**config.mk**
```make
export PLATFORM = asap7
export DESIGN_NAME = alu_op_sequencer_flat
export DESIGN_NICKNAME = d
export VERILOG_FILES = /design/src/rtl/alu_seq_pkg.sv /design/src/rtl/cpu_types_pkg.sv /design/src/rtl/alu_if.sv /design/src/rtl/alu.sv /design/src/rtl/alu_seq_mul_dp.sv /design/src/rtl/alu_op_sequencer.sv /design/src/flat_wrapper.sv
export SDC_FILE = /design/constraint.sdc
export NUM_CORES = 1
export LEC_CHECK = 0
export ABC_AREA = 0
export BUFFER_PORTS_ARGS = -buffer_cell BUFx2_ASAP7_75t_R
export CAP_MARGIN = 40
export CORE_MARGIN = 2
export CORE_UTILIZATION = 57
export CORNER = TC
export DETAILED_ROUTE_END_ITERATION = 12
export GPL_TIMING_DRIVEN = 0
export PLACE_DENSITY_LB_ADDON = 0.08
export SETUP_SLACK_MARGIN = 5.0
export SLEW_MARGIN = 5
export SYNTH_ARGS = -nofsm -noshare
export SYNTH_HDL_FRONTEND = slang
export SYNTH_SLANG_ARGS = --single-unit
```
**constraint.sdc**
```tcl
# times in ps, capacitances in fF
create_clock -name CLK -period 410 [get_ports CLK]
set_input_delay 20.5 -clock CLK [delete_from_list [all_inputs] [get_ports CLK]]
set_output_delay 20.5 -clock CLK [all_outputs]
set_load 2 [all_outputs]
```
**src/rtl/alu_seq_pkg.sv**
```systemverilog
// Sequencer state encoding and default multiply iteration count.
package alu_seq_pkg;
  typedef enum logic [1:0] {
    IDLE,
    EXEC,
    MUL,
    RESP
  } seqState_t;

  localparam int unsigned MUL_ITERS_DEFAULT = 32;
endpackage

```
**src/rtl/cpu_types_pkg.sv**
```systemverilog
// Shared CPU word and ALU opcode types used by the ALU and everything that drives it.
package cpu_types_pkg;
  typedef logic [31:0] word_t;

  typedef enum logic [3:0] {
    ALU_SLL  = 4'h0,
    ALU_SRL  = 4'h1,
    ALU_ADD  = 4'h2,
    ALU_SUB  = 4'h3,
    ALU_AND  = 4'h4,
    ALU_OR   = 4'h5,
    ALU_XOR  = 4'h6,
    ALU_NOR  = 4'h7,
    ALU_SLT  = 4'h8,
    ALU_SLTU = 4'h9
  } aluop_t;
endpackage

```
**src/rtl/alu_if.sv**
```systemverilog
// ALU operand/result bundle; tb modport drives operands, alu modport produces results.
interface alu_if;
  import cpu_types_pkg::*;

  word_t       portA;
  word_t       portB;
  logic [3:0]  ALUOP;
  word_t       portOut;
  logic        neg_flag;
  logic        zero_flag;
  logic        of_flag;

  modport tb  (output portA, portB, ALUOP, input  portOut, neg_flag, zero_flag, of_flag);
  modport alu (input  portA, portB, ALUOP, output portOut, neg_flag, zero_flag, of_flag);
endinterface

```
**src/rtl/alu.sv**
```systemverilog
// Combinational ALU; unknown opcodes yield zero. Overflow is signed and only set by ADD/SUB.
module alu
  import cpu_types_pkg::*;
(
  alu_if.alu aluif
);
  word_t res;
  logic  of;

  always_comb begin
    res = '0;
    of  = 1'b0;
    case (aluif.ALUOP)
      ALU_SLL:  res = aluif.portA << aluif.portB[4:0];
      ALU_SRL:  res = aluif.portA >> aluif.portB[4:0];
      ALU_ADD: begin
        res = aluif.portA + aluif.portB;
        of  = (aluif.portA[31] == aluif.portB[31]) && (res[31] != aluif.portA[31]);
      end
      ALU_SUB: begin
        res = aluif.portA - aluif.portB;
        of  = (aluif.portA[31] != aluif.portB[31]) && (res[31] != aluif.portA[31]);
      end
      ALU_AND:  res = aluif.portA & aluif.portB;
      ALU_OR:   res = aluif.portA | aluif.portB;
      ALU_XOR:  res = aluif.portA ^ aluif.portB;
      ALU_NOR:  res = ~(aluif.portA | aluif.portB);
      ALU_SLT:  res = {31'b0, $signed(aluif.portA) < $signed(aluif.portB)};
      ALU_SLTU: res = {31'b0, aluif.portA < aluif.portB};
      default:  res = '0;
    endcase
  end

  assign aluif.portOut   = res;
  assign aluif.neg_flag  = res[31];
  assign aluif.zero_flag = (res == '0);
  assign aluif.of_flag   = of;
endmodule

```
**src/rtl/alu_seq_mul_dp.sv**
```systemverilog
// Shift-add multiply datapath: acc/mcand/mplier/count registers and loop exit condition.
// ALU_SEQ_MUL_EARLY_EN: also exit once the remaining multiplier bits are all zero.
module alu_seq_mul_dp
  import cpu_types_pkg::*;
#(
  parameter int unsigned MUL_ITERS = 32
) (
  input  logic  clk,
  input  logic  rst,
  input  logic  load,
  input  logic  step,
  input  word_t mcandIn,
  input  word_t mplierIn,
  input  word_t aluSum,
  output word_t acc,
  output word_t mcand,
  output word_t accNext,
  output logic  done
);
  localparam int unsigned CW = (MUL_ITERS > 1) ? $clog2(MUL_ITERS) : 1;

  logic [CW-1:0] count;
  word_t         mplier;
  word_t         mplierNext;
  logic          lastIter;

  // aluSum is acc + mcand this cycle; keep it only when the current multiplier bit is set
  assign accNext    = mplier[0] ? aluSum : acc;
  assign mplierNext = mplier >> 1;
  assign lastIter   = (count == CW'(MUL_ITERS - 1));

`ifdef ALU_SEQ_MUL_EARLY_EN
  assign done = lastIter || (mplierNext == '0);
`else
  assign done = lastIter;
`endif

  always_ff @(posedge clk) begin
    if (rst) begin
      acc    <= '0;
      mcand  <= '0;
      mplier <= '0;
      count  <= '0;
    end else if (load) begin
      acc    <= '0;
      mcand  <= mcandIn;
      mplier <= mplierIn;
      count  <= '0;
    end else if (step) begin
      acc    <= accNext;
      mcand  <= mcand << 1;
      mplier <= mplierNext;
      count  <= count + CW'(1);
    end
  end
endmodule

```
**src/rtl/alu_op_sequencer.sv**
```systemverilog
// Request/response front end that drives an ALU via alu_if; multiply is an iterative ADD loop.
// ALU_SEQ_MUL_EARLY_EN shortens multiply latency when the multiplier runs out of set bits.
module alu_op_sequencer
  import cpu_types_pkg::*;
  import alu_seq_pkg::*;
#(
  parameter int unsigned MUL_ITERS = MUL_ITERS_DEFAULT
) (
  input  logic        CLK,
  input  logic        RST,
  input  logic        req_valid,
  output logic        req_ready,
  input  logic        req_mul,
  input  logic [3:0]  req_op,
  input  logic [31:0] req_a,
  input  logic [31:0] req_b,
  output logic        rsp_valid,
  input  logic        rsp_ready,
  output logic [31:0] rsp_data,
  output logic        rsp_neg,
  output logic        rsp_zero,
  output logic        rsp_of,
  alu_if.tb           aluif
);
  seqState_t  state;
  word_t      opA;
  word_t      opB;
  logic [3:0] op;
  word_t      acc;
  word_t      mcand;
  word_t      accNext;
  logic       mulDone;
  logic       accept;

  assign accept = req_valid && req_ready && (state == IDLE);

  alu_seq_mul_dp #(.MUL_ITERS(MUL_ITERS)) mulDp (
    .clk      (CLK),
    .rst      (RST),
    .load     (accept && req_mul),
    .step     (state == MUL),
    .mcandIn  (req_a),
    .mplierIn (req_b),
    .aluSum   (aluif.portOut),
    .acc      (acc),
    .mcand    (mcand),
    .accNext  (accNext),
    .done     (mulDone)
  );

  always_comb begin
    aluif.portA = '0;
    aluif.portB = '0;
    aluif.ALUOP = 4'h0;
    case (state)
      EXEC: begin
        aluif.portA = opA;
        aluif.portB = opB;
        aluif.ALUOP = op;
      end
      MUL: begin
        aluif.portA = acc;
        aluif.portB = mcand;
        aluif.ALUOP = ALU_ADD;
      end
      default: ;
    endcase
  end

  always_ff @(posedge CLK) begin
    if (RST) begin
      state     <= IDLE;
      req_ready <= 1'b1;
      rsp_valid <= 1'b0;
      rsp_data  <= '0;
      rsp_neg   <= 1'b0;
      rsp_zero  <= 1'b0;
      rsp_of    <= 1'b0;
      opA       <= '0;
      opB       <= '0;
      op        <= 4'h0;
    end else begin
      case (state)
        IDLE: begin
          if (accept) begin
            opA       <= req_a;
            opB       <= req_b;
            op        <= req_op;
            req_ready <= 1'b0;
            state     <= req_mul ? MUL : EXEC;
          end
        end
        EXEC: begin
          rsp_data  <= aluif.portOut;
          rsp_neg   <= aluif.neg_flag;
          rsp_zero  <= aluif.zero_flag;
          rsp_of    <= aluif.of_flag;
          rsp_valid <= 1'b1;
          state     <= RESP;
        end
        MUL: begin
          // Flags come from the final accumulator, not the ALU's last ADD
          if (mulDone) begin
            rsp_data  <= accNext;
            rsp_neg   <= accNext[31];
            rsp_zero  <= (accNext == '0);
            rsp_of    <= 1'b0;
            rsp_valid <= 1'b1;
            state     <= RESP;
          end
        end
        RESP: begin
          if (rsp_ready) begin
            rsp_valid <= 1'b0;
            req_ready <= 1'b1;
            state     <= IDLE;
          end
        end
        default: state <= IDLE;
      endcase
    end
  end
endmodule
```
**src/flat_wrapper.sv**
```systemverilog
// flat-port wrapper written by rule: the top's interface ports become plain ports
module alu_op_sequencer_flat import cpu_types_pkg::*; import alu_seq_pkg::*;
#(
  parameter int unsigned MUL_ITERS = MUL_ITERS_DEFAULT
)
  (CLK, RST, req_valid, req_ready, req_mul, req_op, req_a, req_b, rsp_valid, rsp_ready, rsp_data, rsp_neg, rsp_zero, rsp_of, aluif_portA, aluif_portB, aluif_ALUOP, aluif_portOut, aluif_neg_flag, aluif_zero_flag, aluif_of_flag);
  alu_if aluif_i ();
  input  logic CLK;
  input  logic RST;
  input  logic req_valid;
  output logic req_ready;
  input  logic req_mul;
  input  logic [3:0] req_op;
  input  logic [31:0] req_a;
  input  logic [31:0] req_b;
  output logic rsp_valid;
  input  logic rsp_ready;
  output logic [31:0] rsp_data;
  output logic rsp_neg;
  output logic rsp_zero;
  output logic rsp_of;
  output wire logic [$bits(aluif_i.portA)-1:0] aluif_portA;
  output wire logic [$bits(aluif_i.portB)-1:0] aluif_portB;
  output wire logic [$bits(aluif_i.ALUOP)-1:0] aluif_ALUOP;
  input wire logic [$bits(aluif_i.portOut)-1:0] aluif_portOut;
  input wire logic [$bits(aluif_i.neg_flag)-1:0] aluif_neg_flag;
  input wire logic [$bits(aluif_i.zero_flag)-1:0] aluif_zero_flag;
  input wire logic [$bits(aluif_i.of_flag)-1:0] aluif_of_flag;
  assign aluif_portA = aluif_i.portA;
  assign aluif_portB = aluif_i.portB;
  assign aluif_ALUOP = aluif_i.ALUOP;
  assign aluif_i.portOut = aluif_portOut;
  assign aluif_i.neg_flag = aluif_neg_flag;
  assign aluif_i.zero_flag = aluif_zero_flag;
  assign aluif_i.of_flag = aluif_of_flag;
  alu_op_sequencer #(.MUL_ITERS(MUL_ITERS)) u_core (.CLK(CLK), .RST(RST), .req_valid(req_valid), .req_ready(req_ready), .req_mul(req_mul), .req_op(req_op), .req_a(req_a), .req_b(req_b), .rsp_valid(rsp_valid), .rsp_ready(rsp_ready), .rsp_data(rsp_data), .rsp_neg(rsp_neg), .rsp_zero(rsp_zero), .rsp_of(rsp_of), .aluif(aluif_i));
endmodule
```
==> run summary, run 1 <==
status - finished, final reports clean
Worst Skew - 7.98 ps
CP required - 390 ps
synthesized netlist net count - 1,204
Compound-Gate Fraction of Synth Area - 32.0%
P&R area growth vs syn - 33.6%
Tmin final - 389 ps
RSZ-0062 raised after global routing - false
ANT cells - 0
total gr overflow - 0
sw frac - 30.2%
post-synth cell types - 31
M2 wire length - 1.49 mm
wire length on M4 - 604 um
pwr dens - 8320 mW/mm^2
nets@finish - 1,788
asr flop ratio synth - 0%
slowest CP cell - DFFHQNx2
Die Ht - 20.1 um
DR WL M3 - 2.25 mm
mean post-synth cell area - 0.135 um^2
Period Utilization, post-route - 94.9%
TritonCTS Buffers - 25
WP buf/inv - 5
Critical Path Sink - aluif_portA[17]
core area - 250 um^2
HP Class - in -> reg
DRT antenna net count - 0
critical-path cell list - INVx2, NAND2x1, BUFx3, BUFx3, BUFx4f, OAI22x1, BUFx2
IO Port Bufs - 211
# setup viols final - 0
XOR/XNOR share of the synthesized area - 0.109%
cells after synthesis - 1,096
R2R Setup Slk - 67 ps
most frequent cells after synthesis - DFFHQNx1 (208), NAND2x1 (115), OA211x2 (106)
Synth top area share - 41.1%
Logic pwr share - 28.2%
area of the multi-input gates - 75.1 um^2
pins over their slew limit - 0
worst vdd ir - 4.39 mV
register area share after synthesis - 41.1%
Reg clk slew, reported paths - 15 ps
H-tree depth - 1
DP HPWL - 3.21 mm
DP Cell Count - 1,423
reg2reg start - u_core.state[0]$_SDFFE_PP0P_
Root Buffer - BUFx4
Setup crit end kind - output port
leading post-synthesis cells by cell area - DFFHQNx1 (41%), OA211x2 (8.4%), NAND2x1 (6.8%)
Levels on crit path - 7
sequential share of power - 45.4%
gp weighted congestion - 0.620
row count - 58
drt pass-1 iters - 4
CTS tree - built
worst slew pin tran - 91.6 ps
via count - 13,300
GRT Total Usage - 12.8%
YS warnings - 1
CP Class - reg -> out
largest net degree at the start of global routing - 13
leading area contributor after synthesis - DFFHQNx1
worst skew pair latency - 100 ps
Setup crit start kind - flop
number of fill cells - 1,180
Storage cell area - 60.7 um^2
Slew headroom - 71.4%
share of cells above drive strength 1 - 56.2%
clk sinks - 208
Max-cap violations - 0
Crit path arrival time - 369 ps
Crit path top cell by count - BUFx3
#FFs+latches synth - 208
vias in the first global route - 12,100
final core utilization - 78.7%
post-synthesis simple-gate area fraction - 18.8%
Final Hold Fails - 0
most common cell in the netlist - DFFHQNx1
sw power - 0.495 mW
Critical Path Max Stage Delay - 66 ps
Post-Route Setup TNS - 0 ps
Die X - 20.1 um
Leak Pwr - 185 nW
Reg2Reg Depth - 9
Syn Std Cell Area - 147 um^2
Detailed Route Iter0 Violations - 323
initial core utilization - 58.9%
CTS max path bufs - 3
Non-Filler Instances - 1,804
predominant post-synthesis flop cell - DFFHQNx1
Via density - 7.38
DR WL/cell - 2.53 um
first-pass GRT wire length - 6.72 mm
largest family of logic cells by synthesized area - compound AO/OA/AOI/OAI gates
worst-path maximum fanout - 10
Worst Setup SP - u_core.state[1]$_SDFFE_PP0P_
Internal Pwr Total - 1.14 mW
IO Pins - 213
Clock power frac - 26.4%
fmax - 2.57 GHz
Crit path max-delay family - buffers and inverters
adder-cell share of the synthesized area - 0%
WL final - 4.56 mm
FF-to-FF End - u_core.rsp_zero$_SDFFE_PP0P_
die area - 403 um^2
Remaining DRCs - 0
-- metal layers --
metal  share of wire, %  GRT usage (%)  up-vias
M6                    0              0        0
M7                    0              0        -
M5                  4.6           3.92        0
M3                   49           26.6     1095
M2                   33           27.3     6993
M1                    -              -     5042
M4                   13           4.14      186
-- how the worst min path moves through the flow --
stage / startpoint / end / slack, ps / cells past startpoint
global route: aluif_portOut[25] / u_core.mulDp.acc[25]$_SDFFE_PP0P_ / -0.09 / 5
floorplan: req_a[15] / u_core.mulDp.mcand[15]$_SDFFE_PP0P_ / 31 / 2
finish: req_b[5] / u_core.mulDp.mplier[5]$_SDFFE_PP0P_ / 3 / 5
global placement: RST / u_core.rsp_data[1]$_SDFFE_PP0P_ / 51 / 2
detailed placement: RST / u_core.rsp_data[1]$_SDFFE_PP0P_ / 51 / 2
CTS: aluif_portOut[29] / u_core.mulDp.acc[29]$_SDFFE_PP0P_ / -31 / 3
-- cell families after synthesis --
| logic type | after synthesis |
|---|---|
| DFF | 208 |
| buffers and inverters | 194 |
| xor gates and xnor gates | 1 |
| and+or+nand+nor | 311 |
| AOI/OAI and AO/OA | 382 |
-- through the flow --
step	instance area [um^2]	total power [mW]	hold WS, ps	setup slack [ps]
after floorplan	147	1.05	30.5	108
after global placement	166	1.14	50.8	47.0
after detailed placement	166	1.14	51.3	48.3
after CTS	193	1.62	-31.3	9.13
after global routing	197	1.67	-0.0894	11.6
final	197	1.64	3.36	20.9
-- power by group through the flow --
stage | clock, mW | sequential, mW | combinational [mW]
3_3_place_gp | 0 | 0.763 | 0.374
5_1_grt | 0.449 | 0.747 | 0.479
2_1_floorplan | 0 | 0.756 | 0.294
4_1_cts | 0.428 | 0.745 | 0.442
6_report | 0.433 | 0.745 | 0.462
3_5_place_dp | 0 | 0.763 | 0.377
-- sequential cells by signal, indices dropped and copies added, names as in the netlist --
name	count
u_core.mulDp.acc	32
u_core.mulDp.mcand	32
u_core.mulDp.mplier	32
u_core.opA	32
u_core.opB	32
u_core.rsp_data	32
u_core.mulDp.count	5
u_core.op	4
u_core.state	2
u_core.req_ready	1
u_core.rsp_neg	1
u_core.rsp_of	1
u_core.rsp_valid	1
u_core.rsp_zero	1
-- area by class of cell --
cell class	count	share of cell area (%)
clock buffers	34	2.51
repair buffers	557	20.6
clock inverters	1	0.0370
plain buffers	105	4.15
multi-input cells	694	38.2
inverters	89	2.00
well taps	116	1.72
flip-flops and latches	208	30.8
-- tightest hold or removal path: cells and delay by family --
family	cells	cell delay, ps
buffers and inverters	3	50
AOI/OAI and AO/OA	2	45
-- what timing repair did --
| action | CTS | global route |
|---|---|---|
| hold buffers | 293 | 51 |
| hold endpoints to repair | 203 | 59 |
| setup buffers | 0 | 2 |
| endpoints found under the setup margin | 62 | 61 |
| gates resized for setup | 15 | 7 |
-- layout by cell type, fill, tap and decap left out, drive strengths merged, types with 2 or more instances in the layout --
| master | n |
|---|---|
| BUF | 696 |
| DFFHQN | 208 |
| NAND2 | 116 |
| OA211 | 106 |
| INV | 90 |
| OA21 | 84 |
| NOR2 | 74 |
| OAI22 | 64 |
| AND2 | 54 |
| AOI211 | 47 |
| AND3 | 43 |
| AO32 | 37 |
| AO21 | 32 |
| OR3 | 8 |
| AND5 | 5 |
| AO221 | 4 |
| AOI21 | 4 |
| OR5 | 4 |
| AND4 | 3 |
| OR4 | 3 |
| OAI21 | 2 |
(Power assumes the default switching activity.)
==> run 2, diff against run 1 <==
- SYNTH_HIERARCHICAL: default -> 1
- SYNTH_MINIMUM_KEEP_SIZE: default -> 0
==> run 2 against run 1 <==
- register-to-register slack worse by 49 ps
- sequential power up 13%
- wire length down 1.5%
- worst hold slack better by 3.1 ps
- non-clock buffer count up 81
- fmax down 0.72%
- via count up 7.4%
- largest cell class unchanged
- highest routed layer is now M7
==> run summary, run 2 <==
DR WL/cell - 2.15 um
Leak Pwr - 197 nW
pwr dens - 10,500 mW/mm^2
IO Port Bufs - 212
WP buf/inv - 2
leading area contributor after synthesis - DFFHQNx1
Setup crit start kind - flop
first-pass GRT wire length - 6.68 mm
predominant post-synthesis flop cell - DFFHQNx1
fmax - 2.55 GHz
row count - 61
H-tree depth - 1
CTS max path bufs - 3
Crit path arrival time - 475 ps
Period Utilization, post-route - 95.6%
Root Buffer - BUFx4
Final Hold Fails - 0
Detailed Route Iter0 Violations - 367
Tmin final - 392 ps
R2R Setup Slk - 18 ps
DP HPWL - 3.19 mm
WL final - 4.49 mm
pins over their slew limit - 0
cells after synthesis - 1,290
DRT antenna net count - 0
final core utilization - 78.4%
synthesized netlist net count - 1,398
asr flop ratio synth - 0%
worst skew pair latency - 98 ps
Reg clk slew, reported paths - 16 ps
Via density - 6.85
Worst Skew - 6.87 ps
core area - 273 um^2
vias in the first global route - 12,900
Critical Path Max Stage Delay - 69 ps
CP required - 493 ps
#FFs+latches synth - 208
CP Class - reg -> reg
RSZ-0062 raised after global routing - false
Post-CTS Setup Inserts - 0
IO Pins - 213
commonest non-fill, non-tap cells in the layout - BUFx2 (706), DFFHQNx1 (208), NAND2x1 (204)
FF-to-FF End - u_core/rsp_zero$_SDFFE_PP0P_
largest net degree at the start of global routing - 13
nets@finish - 2,058
Setup crit end kind - flop
status - finished, final reports clean
Syn Std Cell Area - 158 um^2
Hold Path Cell Cnt - 6
Post-Route Setup TNS - 0 ps
Crit path top cell by count - OR4x1
die area - 426 um^2
mean post-synth cell area - 0.122 um^2
Die Ht - 20.6 um
via count - 14,300
Reg2Reg Depth - 9
HP Class - in -> reg
Max-cap violations - 0
Hold WS - 6.48 ps
Synth top area share - 38.4%
worst-path maximum fanout - 10
register area share after synthesis - 38.4%
# setup viols final - 0
commonest non-fill, non-tap cell in the layout - BUFx2
critical-path cell list - BUFx2, AND2x2, AO21x1, OR4x1, OR5x1, OR4x1, OR4x1, AOI221x1, BUFx2
reg2reg start - u_core/mulDp/mplier[0]$_SDFFE_PP0P_
CTS tree - built
leading post-synthesis cells by cell area - DFFHQNx1 (38%), OA211x2 (14%), NAND2x1 (11%)
initial core utilization - 57.8%
total gr overflow - 0
gp weighted congestion - 0.593
most frequent cells after synthesis - DFFHQNx1 (208), NAND2x1 (204), INVx1 (201)
worst slew pin tran - 70.0 ps
drt pass-1 iters - 4
post-synth cell types - 29
DR WL M3 - 2.33 mm
Crit path max-delay family - simple AND/OR/NAND/NOR gates
wire length on M4 - 402 um
share of cells above drive strength 1 - 52.3%
Die X - 20.6 um
slowest CP cell - DFFHQNx1
worst vdd ir - 6.90 mV
Slew headroom - 78.1%
most common cell in the netlist - DFFHQNx1
TritonCTS Buffers - 26
GRT Total Usage - 11.8%
M2 wire length - 1.60 mm
Worst Hold End - u_core/req_ready$_SDFFE_PP1P_
P&R area growth vs syn - 35.5%
clk sinks - 208
Worst Hold Launch - req_valid
ANT cells - 0
Remaining DRCs - 0
YS warnings - 34
==> run 2: area by class of cell <==
cell class / count / area [um^2]
buffer: 111 / 9.99
clock buffer: 42 / 6.39
clock inverter: 1 / 0.0729
fill: 1317 / 59.0
inverter: 205 / 9.05
multi-input combinational: 766 / 78.2
sequential: 208 / 60.7
tap: 122 / 3.56
timing repair buffer: 632 / 46.1
==> run 2: worst reg2reg max path, stage by stage, from the launching register on <==
cell and delay, ps:
DFFHQNx1 69, BUFx2 42, AND2x2 27, AO21x1 28
OR4x1 39, OR5x1 53, OR4x1 42, OR4x1 39
AOI221x1 17, BUFx2 20
==> run 2: kinds of logic (layout without fill, tap and decap cells) <==
group | count (synthesis) | count (layout) | synth area share [%]
AND/OR/NAND/NOR | 361 | 361 | 20.2
flip-flops | 208 | 208 | 38.4
AO/OA/AOI/OAI | 404 | 404 | 29.2
buffers and inverters | 316 | 991 | 12.0
XOR/XNOR | 1 | 1 | 0.102
==> run 2: report_power, final <==
group	switching (mW)	internal, mW	total [mW]
Clock	0.215	0.290	0.505
Sequential	0.0697	0.770	0.839
Combinational	0.441	0.468	0.909
==> run 2: per-stage QoR <==
step	total power, mW	setup slack [ps]	instances	area, um^2
after detailed placement	1.60	35.0	1624	177
after floorplan	1.46	73.9	1290	158
after CTS	2.22	16.7	2001	208
after global routing	2.31	9.41	2087	214
final	2.25	18.1	2087	214
after global placement	1.60	36.2	1624	177
==> run 2: layer usage <==
layer,GRT usage [%],vias to the layer above,part of all wire (%)
M1,-,5629,-
M2,24.7,7538,36
M3,26.3,942,52
M4,2.91,186,8.9
M5,3.03,4,3.5
M6,0.0281,2,0
M7,0.0393,-,0.022
==> run 2: what timing repair did <==
item / 4_1_cts / 5_1_grt
endpoints found under the setup margin: 0 / 1
hold buffers: 334 / 86
gates resized for setup: 0 / 1
endpoints found under the hold margin: 203 / 76
==> run 2: worst max path at each step <==
stage	slack [ps]	startpoint	end	cells past startpoint
global route	9	u_core/mulDp/mplier[0]$_SDFFE_PP0P_	u_core/rsp_zero$_SDFFE_PP0P_	9
detailed placement	35	u_core/mulDp/mplier[0]$_SDFFE_PP0P_	u_core/rsp_zero$_SDFFE_PP0P_	8
finish	18	u_core/mulDp/mplier[0]$_SDFFE_PP0P_	u_core/rsp_zero$_SDFFE_PP0P_	9
global placement	36	u_core/mulDp/mplier[0]$_SDFFE_PP0P_	u_core/rsp_zero$_SDFFE_PP0P_	8
floorplan	74	u_core/mulDp/mplier[0]$_SDFFE_PP0P_	u_core/rsp_zero$_SDFFE_PP0P_	8
CTS	17	u_core/mulDp/mplier[0]$_SDFFE_PP0P_	u_core/rsp_zero$_SDFFE_PP0P_	9
==> run 3, diff against run 2 <==
- RECOVER_POWER: default -> 25
==> run 3 against run 2 <==
- die area unchanged
- sequential cell count unchanged
- via count decreased by 0.46%
- sequential share of layout area about the same
- combinational power about the same
- final cell count unchanged
- register-to-register slack about the same
- fmax about the same
- first-iteration DRC count increased by 2.5%
- global-route usage unchanged
- clock skew about the same
- count of clock-buffer cells in the layout unchanged
- critical path type is now reg -> out
==> run summary, run 3 (synthesized netlist as in run 2, its figures left out) <==
status - finished, final reports clean
Reg clk slew, reported paths - 16 ps
Worst Setup SP - u_core/state[0]$_SDFFE_PP0P_
DRT antenna net count - 0
Slew headroom - 78.2%
initial core utilization - 57.8%
Post-CTS Setup Inserts - 0
Via density - 6.82
DR WL M3 - 2.33 mm
IO Pins - 213
worst-path maximum fanout - 10
total gr overflow - 0
WL final - 4.49 mm
DR WL/cell - 2.15 um
DP HPWL - 3.19 mm
Leak Pwr - 197 nW
Die X - 20.6 um
die area - 426 um^2
IO Port Bufs - 212
wire length on M4 - 399 um
first-pass GRT wire length - 6.68 mm
Post-Route Setup TNS - 0 ps
share of cells above drive strength 1 - 52.3%
row count - 61
Critical Path Sink - aluif_portA[29]
CP required - 390 ps
Area after DPL - 177 um^2
Post-Layout Inst Area - 214 um^2
core area - 273 um^2
clk sinks - 208
P&R area growth vs syn - 35.4%
largest net degree at the start of global routing - 13
Root Buffer - BUFx4
FF-to-FF End - u_core/rsp_zero$_SDFFE_PP0P_
Crit path top cell by count - BUFx2
Clock power frac - 22.4%
R2R Setup Slk - 18 ps
Hold WS - 6.63 ps
worst vdd ir - 6.90 mV
CTS tree - built
Reg2Reg Depth - 9
worst skew pair latency - 98 ps
sequential share of power - 37.3%
worst slew pin tran - 69.7 ps
Setup crit end kind - output port
GRT Total Usage - 11.8%
nets@finish - 2,058
Critical Path Max Stage Delay - 49 ps
M2 wire length - 1.61 mm
Internal Pwr Total - 1.52 mW
slowest CP cell - DFFHQNx1
commonest non-fill, non-tap cells in the layout - BUFx2 (716), DFFHQNx1 (208), NAND2x1 (204)
fmax - 2.55 GHz
RSZ-0062 raised after global routing - false
HP Class - in -> reg
H-tree depth - 1
sw power - 0.726 mW
# setup viols final - 0
sw frac - 32.2%
drt pass-1 iters - 4
final core utilization - 78.3%
gp weighted congestion - 0.593
Max-cap violations - 0
CTS max path bufs - 3
TritonCTS Buffers - 26
Period Utilization, post-route - 95.6%
Final Hold Fails - 0
Worst Skew - 6.87 ps
reg2reg start - u_core/mulDp/mplier[0]$_SDFFE_PP0P_
Crit path arrival time - 372 ps
Setup crit start kind - flop
pins over their slew limit - 0
Tmin final - 392 ps
via count - 14,200
Remaining DRCs - 0
CP Class - reg -> out
Logic pwr share - 40.3%
commonest non-fill, non-tap cell in the layout - BUFx2
vias in the first global route - 12,900
top layer in use - M7
Detailed Route Iter0 Violations - 376
critical-path cell list - BUFx2, INVx2, AND2x2, BUFx2, BUFx2, AO22x1, BUFx2
ANT cells - 0
Overall Power - 2.25 mW
pwr dens - 10,500 mW/mm^2
Die Ht - 20.6 um
[run 3: metal layers]
metal / track usage [%] / vias up
M7: 0.0393 / -
M1: - / 5629
M5: 3.03 / 4
M2: 24.7 / 7505
M3: 26.3 / 924
M4: 2.91 / 171
M6: 0.0281 / 2
[run 3: cell type report]
| cell class | count | area (um^2) |
|---|---|---|
| Multi-Input combinational cell | 766 | 78.2 |
| Sequential cell | 208 | 60.7 |
| Fill cell | 1318 | 59.3 |
| Timing Repair Buffer | 632 | 46.1 |
| Buffer | 111 | 9.75 |
| Inverter | 205 | 9.05 |
| Clock buffer | 42 | 6.39 |
| Tap cell | 122 | 3.56 |
| Clock inverter | 1 | 0.0729 |
[run 3: repair_timing]
item	in CTS	in global routing
hold buffers	334	86
gates resized for setup	0	1
setup endpoints to repair	0	1
hold endpoints to repair	203	76
[run 3: power by group through the flow]
stage,Combinational [mW],Clock (mW),Sequential [mW]
after detailed placement,0.746,0,0.857
final,0.906,0.505,0.839
after global routing,0.943,0.525,0.844
after floorplan,0.607,0,0.850
after global placement,0.742,0,0.855
after CTS,0.875,0.506,0.838
[run 3: worst min path at each step]
stage	depth (start not counted)	start	end	slack, ps
floorplan	1	RST	u_core/rsp_valid$_SDFFE_PP0P_	15
global placement	2	RST	u_core/rsp_valid$_SDFFE_PP0P_	44
detailed placement	2	RST	u_core/rsp_valid$_SDFFE_PP0P_	44
CTS	3	aluif_of_flag	u_core/rsp_of$_SDFFE_PP0P_	-37
global route	6	req_valid	u_core/req_ready$_SDFFE_PP1P_	2
finish	6	req_valid	u_core/req_ready$_SDFFE_PP1P_	7
[run 3: worst max-delay path: cells and delay by family, from the launching register on]
| kind | cells | cell delay, ps |
|---|---|---|
| compound gates | 1 | 38 |
| flops | 1 | 49 |
| buf+inv | 5 | 154 |
| simple gates | 1 | 28 |
[run 3: through the flow]
| stage | worst slack, ps | cells |
|---|---|---|
| final | 17.9 | 2087 |
| after global routing | 3.82 | 2087 |
| after CTS | 16.7 | 2001 |
| after detailed placement | 35.0 | 1624 |
| after global placement | 36.2 | 1624 |
| after floorplan | 73.9 | 1290 |
